### src/rtl/ps2_mouse_cursor_tracker.sv
// rtl/ps2_mouse_cursor_tracker.sv - PS/2 mouse packet parser driving a clamped absolute cursor.
// Optional PS2_MOUSE_ACCEL_EN doubles axis deltas whose magnitude exceeds ACCEL_THRESH.
module ps2_mouse_cursor_tracker #(
  parameter int MAX_X          = 639,
  parameter int MAX_Y          = 479,
  parameter int POS_W          = 10,
  parameter int WHEEL_MODE     = 0,
  parameter int TIMEOUT_CYCLES = 2000000,
  parameter int ACCEL_THRESH   = 32
) (
  input  logic             clk,
  input  logic             rst_n,
  input  logic [7:0]       ps2_byte,
  input  logic             ps2_byte_en,
  input  logic             pos_load,
  input  logic [POS_W-1:0] load_x,
  input  logic [POS_W-1:0] load_y,
  output logic [POS_W-1:0] cursor_x,
  output logic [POS_W-1:0] cursor_y,
  output logic [2:0]       buttons,
  output logic [7:0]       wheel_delta,
  output logic             packet_ready,
  output logic             sync_error
);

  localparam int AW    = POS_W + 2;
  localparam int CNT_W = (TIMEOUT_CYCLES > 2) ? $clog2(TIMEOUT_CYCLES) : 1;
  localparam logic [CNT_W-1:0] CNT_LAST =
    CNT_W'((TIMEOUT_CYCLES > 0) ? TIMEOUT_CYCLES - 1 : 0);
  localparam logic [POS_W-1:0]        MAX_X_P = POS_W'(MAX_X);
  localparam logic [POS_W-1:0]        MAX_Y_P = POS_W'(MAX_Y);
  localparam logic signed [AW-1:0]    MAX_X_S = AW'(MAX_X);
  localparam logic signed [AW-1:0]    MAX_Y_S = AW'(MAX_Y);
  localparam logic signed [9:0]       THR     = 10'(ACCEL_THRESH);
`ifdef PS2_MOUSE_ACCEL_EN
  localparam bit ACCEL_ON = 1'b1;
`else
  localparam bit ACCEL_ON = 1'b0;
`endif

  typedef enum logic [1:0] {WAIT_B0, GET_B1, GET_B2, GET_B3} state_e;

  state_e             state_q, state_d;
  logic [CNT_W-1:0]   cnt_q, cnt_d;
  // Header byte minus the always-one sync bit: {yovf, xovf, ysgn, xsgn, btn[2:0]}
  logic [6:0]         hdr_q, hdr_d;
  logic [7:0]         b1_q, b1_d;
  logic [7:0]         b2_q, b2_d;
  logic [POS_W-1:0]   cursor_x_q, cursor_x_d;
  logic [POS_W-1:0]   cursor_y_q, cursor_y_d;
  logic [2:0]         buttons_q, buttons_d;
  logic [7:0]         wheel_q, wheel_d;
  logic               ready_q, ready_d;
  logic               err_q, err_d;

  logic               is_last;
  logic               reject;
  logic               timeout_hit;
  logic               pkt_done;
  logic [7:0]         y_byte;
  logic signed [AW-1:0] dx, dy, sum_x, sum_y;
  logic [POS_W-1:0]   new_x, new_y;

  function automatic logic signed [AW-1:0] axis_delta(input logic ovf, input logic sgn,
                                                      input logic [7:0] mag);
    logic signed [9:0] d;
    if (ovf) d = sgn ? -10'sd255 : 10'sd255;
    else     d = {sgn, sgn, mag};
    if (ACCEL_ON && ((d > THR) || (d < -THR))) d = d <<< 1;
    return AW'(d);
  endfunction

  assign is_last     = (state_q == GET_B3) || ((state_q == GET_B2) && (WHEEL_MODE == 0));
  assign reject      = ps2_byte_en && (state_q == WAIT_B0) && !ps2_byte[3];
  assign timeout_hit = (TIMEOUT_CYCLES != 0) && (state_q != WAIT_B0) && !ps2_byte_en &&
                       (cnt_q == CNT_LAST);
  assign pkt_done    = ps2_byte_en && is_last;

  always_ff @(posedge clk or negedge rst_n) begin
    if (!rst_n) state_q <= WAIT_B0;
    else        state_q <= state_d;
  end

  always_comb begin
    state_d = state_q;
    if (timeout_hit) begin
      state_d = WAIT_B0;
    end else if (ps2_byte_en) begin
      case (state_q)
        WAIT_B0: state_d = ps2_byte[3] ? GET_B1 : WAIT_B0;
        GET_B1:  state_d = GET_B2;
        GET_B2:  state_d = (WHEEL_MODE != 0) ? GET_B3 : WAIT_B0;
        default: state_d = WAIT_B0;
      endcase
    end
  end

  // The Y byte is still on the bus when a 3-byte packet completes.
  assign y_byte = (state_q == GET_B2) ? ps2_byte : b2_q;
  assign dx     = axis_delta(hdr_q[5], hdr_q[3], b1_q);
  assign dy     = axis_delta(hdr_q[6], hdr_q[4], y_byte);
  assign sum_x  = $signed({2'b00, cursor_x_q}) + dx;
  assign sum_y  = $signed({2'b00, cursor_y_q}) - dy;

  always_comb begin
    new_x = sum_x[POS_W-1:0];
    if (sum_x[AW-1])          new_x = '0;
    else if (sum_x > MAX_X_S) new_x = MAX_X_P;
    new_y = sum_y[POS_W-1:0];
    if (sum_y[AW-1])          new_y = '0;
    else if (sum_y > MAX_Y_S) new_y = MAX_Y_P;
  end

  always_comb begin
    cnt_d      = cnt_q + CNT_W'(1);
    hdr_d      = hdr_q;
    b1_d       = b1_q;
    b2_d       = b2_q;
    cursor_x_d = cursor_x_q;
    cursor_y_d = cursor_y_q;
    buttons_d  = buttons_q;
    wheel_d    = wheel_q;
    ready_d    = pkt_done;
    err_d      = reject || timeout_hit;

    if ((TIMEOUT_CYCLES == 0) || ps2_byte_en || (state_q == WAIT_B0) || timeout_hit)
      cnt_d = '0;

    if (ps2_byte_en && (state_q == WAIT_B0) && ps2_byte[3])
      hdr_d = {ps2_byte[7:4], ps2_byte[2:0]};
    if (ps2_byte_en && (state_q == GET_B1)) b1_d = ps2_byte;
    if (ps2_byte_en && (state_q == GET_B2)) b2_d = ps2_byte;

    if (pkt_done) begin
      cursor_x_d = new_x;
      cursor_y_d = new_y;
      buttons_d  = hdr_q[2:0];
      wheel_d    = (WHEEL_MODE != 0) ? {{4{ps2_byte[3]}}, ps2_byte[3:0]} : 8'h00;
    end
    // A host load overrides any motion completing in the same cycle.
    if (pos_load) begin
      cursor_x_d = (load_x > MAX_X_P) ? MAX_X_P : load_x;
      cursor_y_d = (load_y > MAX_Y_P) ? MAX_Y_P : load_y;
    end
  end

  always_ff @(posedge clk or negedge rst_n) begin
    if (!rst_n) begin
      cnt_q      <= '0;
      hdr_q      <= '0;
      b1_q       <= '0;
      b2_q       <= '0;
      cursor_x_q <= POS_W'(MAX_X / 2);
      cursor_y_q <= POS_W'(MAX_Y / 2);
      buttons_q  <= '0;
      wheel_q    <= '0;
      ready_q    <= 1'b0;
      err_q      <= 1'b0;
    end else begin
      cnt_q      <= cnt_d;
      hdr_q      <= hdr_d;
      b1_q       <= b1_d;
      b2_q       <= b2_d;
      cursor_x_q <= cursor_x_d;
      cursor_y_q <= cursor_y_d;
      buttons_q  <= buttons_d;
      wheel_q    <= wheel_d;
      ready_q    <= ready_d;
      err_q      <= err_d;
    end
  end

  assign cursor_x     = cursor_x_q;
  assign cursor_y     = cursor_y_q;
  assign buttons      = buttons_q;
  assign wheel_delta  = wheel_q;
  assign packet_ready = ready_q;
  assign sync_error   = err_q;

endmodule

### config.mk
export PLATFORM = ihp-sg13g2
export DESIGN_NAME = ps2_mouse_cursor_tracker
export DESIGN_NICKNAME = d
export VERILOG_FILES = /design/src/rtl/ps2_mouse_cursor_tracker.sv
export SDC_FILE = /design/constraint.sdc
export NUM_CORES = 1
export LEC_CHECK = 0
export BUFFER_PORTS_ARGS = -buffer_cell sg13g2_buf_2
export CELL_PAD_IN_SITES_DETAIL_PLACEMENT = 1
export CELL_PAD_IN_SITES_GLOBAL_PLACEMENT = 1
export CORE_MARGIN = 18
export CORE_UTILIZATION = 40
export DETAILED_ROUTE_END_ITERATION = 8
export PLACE_DENSITY_LB_ADDON = 0.1
export SLEW_MARGIN = 15
export SYNTH_ARGS = -nofsm -noshare
export SYNTH_HDL_FRONTEND = slang
export SYNTH_SLANG_ARGS = --single-unit
### constraint.sdc
create_clock -name clk -period 5.7 [get_ports clk]
set_clock_uncertainty 0.15 [all_clocks]
set_input_delay 0.855 -clock clk [delete_from_list [all_inputs] [get_ports clk]]
set_output_delay 0.855 -clock clk [all_outputs]
set_load 0.03 [all_outputs]
Word level (Yosys, flattened, before mapping)

Cells that the tools add are included.

Register bits: 71
Input bits: 32
Output and inout bits: 33
Logic and storage cells: 59

$add $sub $neg: 3
$lt $le $gt $ge: 4
Equality and inequality tests: 4
Muxes and demuxes: 20
Reduce and logical (&&, ||, !) cells: 18

Operator list:

| operator                                                                           | number |
|---|---|
| 10-bit 2-to-1 mux                                                                  | 14 |
| 21-bit by 1-bit adder with 21-bit output (second input constant)                   | 1 |
| 21-bit == test (second input constant)                                             | 1 |
| 21-bit 2-to-1 mux                                                                  | 1 |
| 11-bit by 10-bit adder with 12-bit output                                          | 1 |
| 12-bit by 10-bit greater-than comparator with 1-bit output (second input constant) | 1 |
| 12-bit by 11-bit greater-than comparator with 1-bit output (second input constant) | 1 |
| 11-bit by 10-bit subtractor with 12-bit output                                     | 1 |
| 10-bit greater-than comparator (second input constant)                             | 1 |
| 10-bit by 9-bit greater-than comparator with 1-bit output (second input constant)  | 1 |
| 1-bit logical AND                                                                  | 8 |
| 8-bit 2-to-1 mux                                                                   | 1 |
| 2-bit nonzero test                                                                 | 3 |
| 2-bit == test (second input constant)                                              | 2 |
| 1-bit logical OR                                                                   | 4 |
| 2-bit 2-to-1 mux                                                                   | 2 |
| 2-bit case mux with 2 select lines                                                 | 1 |
| 2-bit by 1-bit == test with 1-bit output (second input constant)                   | 1 |
| 1-bit logical NOT                                                                  | 2 |
| 2-bit logical NOT                                                                  | 1 |
| 1-bit 2-to-1 mux                                                                   | 1 |

Longest topological paths before layout

Depth in word-level cells: 9
Gate-level depth with buffers: 16
Depth with buffers taken out: 10

Least setup slack after synthesis

No wires, ideal clock.

Path kind: input to register
Start point: input port ps2_byte[0]
End point: register cursor_y_q[0], in the netlist cursor_y[0]
Library setup time: 0.140 ns
Data arrival time: 2.269 ns
Setup slack: 3.141 ns
Stages: 14
Buffers on the path: 4
Cells stage by stage: or2_1 > mux2_2 > nand4_1 > buf_4 > a221oi_1 > o21ai_1 > buf_4 > a21o_1 > a221oi_1 > buf_2 > a21o_1 > buf_2 > o21ai_1 > a221oi_1

Word-level cells in the longest chain between the ends: 8

RTL lines:

| item                                                       | line | RTL |
|---|---|---|
| from (decl)                                                | 13   | `input logic [7:0] ps2_byte,` |
| 8-bit 2-to-1 mux (*)                                       | 99   | `assign y_byte = (state_q == GET_B2) ? ps2_byte : b2_q;` |
| 10-bit 2-to-1 mux (*)                                      | 67   | `if (ovf) d = sgn ? -10'sd255 : 10'sd255;` |
| 11-bit by 10-bit subtractor with 12-bit output (*)         | 103  | `assign sum_y = $signed({2'b00, cursor_y_q}) - dy;` |
| 12-bit by 10-bit greater-than comparator with 1-bit output | 111  | `else if (sum_y > MAX_Y_S) new_y = MAX_Y_P;` |
| 10-bit 2-to-1 mux                                          | 111  |  |
| 10-bit 2-to-1 mux (*)                                      | 110  | `if (sum_y[AW-1]) new_y = '0;` |
| 10-bit 2-to-1 mux (*)                                      | 134  | `if (pkt_done) begin` |
| 10-bit 2-to-1 mux (*)                                      | 141  | `if (pos_load) begin` |
| to (signal assigned)                                       | 154  | `cursor_y_q <= POS_W'(MAX_Y / 2);` |
| to (signal assigned)                                       | 165  | `cursor_y_q <= cursor_y_d;` |
| to (decl)                                                  | 50   | `logic [POS_W-1:0] cursor_y_q, cursor_y_d;` |

Mark *: on every way between the ends. The rest lies on a longest branch, timed or not. The select of a mux whose other input is x is not followed.
A chain may end at the register's enable or synchronous reset.

Final worst setup path

Same ends and word-level chain as after synthesis.

==> results by group <==
Cells and area
  • Commonest non-fill, non-tap cells in the layout: nor2_1 (72), dfrbpq_1 (70), buf_2 (55)
  • Area Overhead vs Synth: 12.2%
  • Final Non-Filler Cells: 654
  • Ant diodes: 0
  • Cell area after layout: 9700 sq um
  • Share of layout cells above drive strength 1: 11.8%
  • Final Net Count: 678
  • Commonest non-fill, non-tap cell in the layout: nor2_1

Placed design
  • Input/output buffers: 55
  • Final GP Congestion: 0.489
  • Pre-CTS setup slack: 2.31 ns
  • DP HPWL: 14.6 mm
  • Placed cell count: 627
  • Dpl cell area: 8890 sq um

Hold path
  • Worst Hold Launch: cnt_q[0]
  • Hold path endpoint: cnt_q[0]
  • Worst hold path class: register to register
  • Hold Path Stages: 1

Routing
  • Routed via count: 4229
  • WL/cell: 28.7 um
  • Metal3 Wirelength: 8.45 mm
  • DRT Pass-1 Iters: 4
  • Routed Antenna Nets: 0
  • 1st-iter DRT viols: 192
  • DRT Metal2 WL: 10.1 mm
  • Vias per std cell: 6.47
  • DRC violations left: 0
  • Drt total wl: 18.7 mm
  • Metal4 wire len: 216 um

Die
  • Die area: 33500 sq um
  • Rows: 38
  • Initial Util: 41.1%
  • I/O pin count: 65
  • Die Y: 183 um
  • Die W: 183 um
  • Well Taps: 0
  • Core area: 21000 sq um

Global route
  • First-pass GRT wire length: 30.1 mm
  • GRT Util Overall: 7.70%
  • Initial antenna violation count: 0
  • Largest net degree at the start of global routing: 17
  • GRT overflow: 0
  • Vias in the first global route: 4549

Setup path
  • Crit-path most repeated cell: a221oi_1
  • R2R setup slack: 2.73 ns
  • Critical Path Max Stage Delay: 0.43 ns
  • Worst path required time: 5.70 ns
  • Worst r2r src: hdr_q[6]
  • Startpoint types: input pin
  • CP max FO: 8
  • Crit Path Class: input pin to register
  • R2R depth: 12
  • Crit-path cells: buf_2 -> or2_1 -> mux2_2 -> nand4_1 -> a221oi_1 -> o21ai_1 -> a21o_1 -> a221oi_1 -> a221oi_1 -> a21oi_1 -> a221oi_1
  • CP endpoint kind: register
  • FF-to-FF End: cursor_y[1]
  • Slowest-stage cell, CP: a221oi_1
  • Crit path DAT: 3.15 ns

Clock tree
  • Clock Path Buffers: 2
  • CTS tree: done
  • Clock latency on the worst-skew pair: 0.29 ns
  • Clock transition at path regs: 0.03 ns
  • Root Buffer: buf_8
  • Clock sink total: 70
  • TritonCTS Buffers: 17
  • Setup bufs post-CTS: 0
  • H-tree levels: 4
  • Cts hold-fix bufs: 0
  • CTS resizes: 0

Synthesis
  • Ys flop type: dfrbpq_1
  • Post-Syn Area: 8640 sq um
  • Synth unique cells: 33
  • Synth warnings: 1
  • Seq cells post-synth: 70
  • Mapped Avg Cell Area: 14.6 sq um
  • Sequential fraction of the synthesis area: 39.7%
  • Cells after synthesis: 590

Timing
  • Max-fanout violation count: 1
  • Period utilization: 55.2%
  • Min Tclk post-route: 3.15 ns
  • Final setup viols: 0
  • Setup WS post-layout: 2.55 ns
  • Setup TNS: 0 ns
  • Hold slack: 0.159 ns
  • Fmax: 318 MHz
  • Worst-Margin Slew: 0.508 ns
  • Slew HR: 79.7%
  • Max Slew Vio Count: 0
  • Final hold violations: 0
  • RSZ-0062 raised after global routing: no

Pwr
  • Pleak: 0.697 uW
  • P per Cell Area: 237 nW/um^2
  • VDD IR max: 2560 uV

Outcome
  • Status: complete, but fails checks
  • Violated checks: fanout limit

Flow run
  • Max cap viols: 0
-- cell usage after synthesis, types with 14 or more instances --
master | number | area share, %
nor2_1 | 72 | 6.0
dfrbpq_1 | 70 | 40
o21ai_1 | 47 | 4.9
mux2_1 | 37 | 7.8
nand3_1 | 36 | 3.8
nand2_1 | 34 | 2.9
a21oi_1 | 33 | 3.5
buf_1 | 33 | 2.8
inv_1 | 30 | 1.9
xnor2_1 | 24 | 4.0
nand4_1 | 18 | 2.3
nor3_1 | 16 | 1.7
a21o_1 | 15 | 2.2
a221oi_1 | 15 | 2.5
buf_2 | 14 | 1.5
-- per-layer routing --
metal	global-route usage, %	up-vias	share of wire [%]
Metal1	-	2189	-
Metal5	0	-	0
Metal4	0	0	1.2
Metal2	19.3	1989	54
Metal3	12.3	51	45
-- stage by stage --
step                util, %  total power (uW)
global route           46.1              2430
detailed placement     42.3              1690
global placement       42.3              1680
floorplan                 -              1540
CTS                    46.1              2310
finish                 46.1              2300
-- final cells by class --
class / instances / area, sq um
fill: 1486 / 11300
multi-input combinational: 433 / 4520
sequential: 70 / 3430
clock buffer: 17 / 749
timing repair buffer: 85 / 717
inverter: 30 / 163
tie: 9 / 65.3
clock inverter: 10 / 54.4
-- critical path, delay by kind of cell --
kind | cells | cell delay (ns)
AOI/OAI and AO/OA | 7 | 1.66
and+or+nand+nor | 2 | 0.42
muxes | 1 | 0.13
buffers and inverters | 1 | 0.08
-- registers in the layout, summed over array words and instances, names as in the netlist --
register	count
buttons	3
cursor_y	9
packet_ready	1
cursor_x	10
sync_error	1
hdr_q	7
state_q	2
b1_q	8
cnt_q	21
b2_q	8
-- cell families (layout without fill, tap and decap cells) --
group,count (synthesis),in the layout,share of synthesized area (%)
compound gates,124,124,14.9
xor+xnor,34,34,5.71
buf+inv,86,142,7.96
flops,70,70,39.7
mux,38,38,8.00
other cells,1,9,0.0840
simple gates,237,237,23.6
-- worst max-delay path by stage --
stage	end	slack, ns	from
after CTS	cursor_y[4]	2.60	ps2_byte[0]
after floorplan	cursor_y[0]	3.14	ps2_byte[0]
after global routing	cursor_y[0]	2.36	ps2_byte[0]
after global placement	cursor_y[0]	2.44	ps2_byte[0]
final	cursor_y[0]	2.55	ps2_byte[0]
after detailed placement	cursor_y[0]	2.31	ps2_byte[1]
-- where the power goes --
group	internal [uW]	switching, uW
Sequential	824	71.9
Combinational	326	472
Clock	424	181
Note: power is estimated with default switching activity, not from simulation.
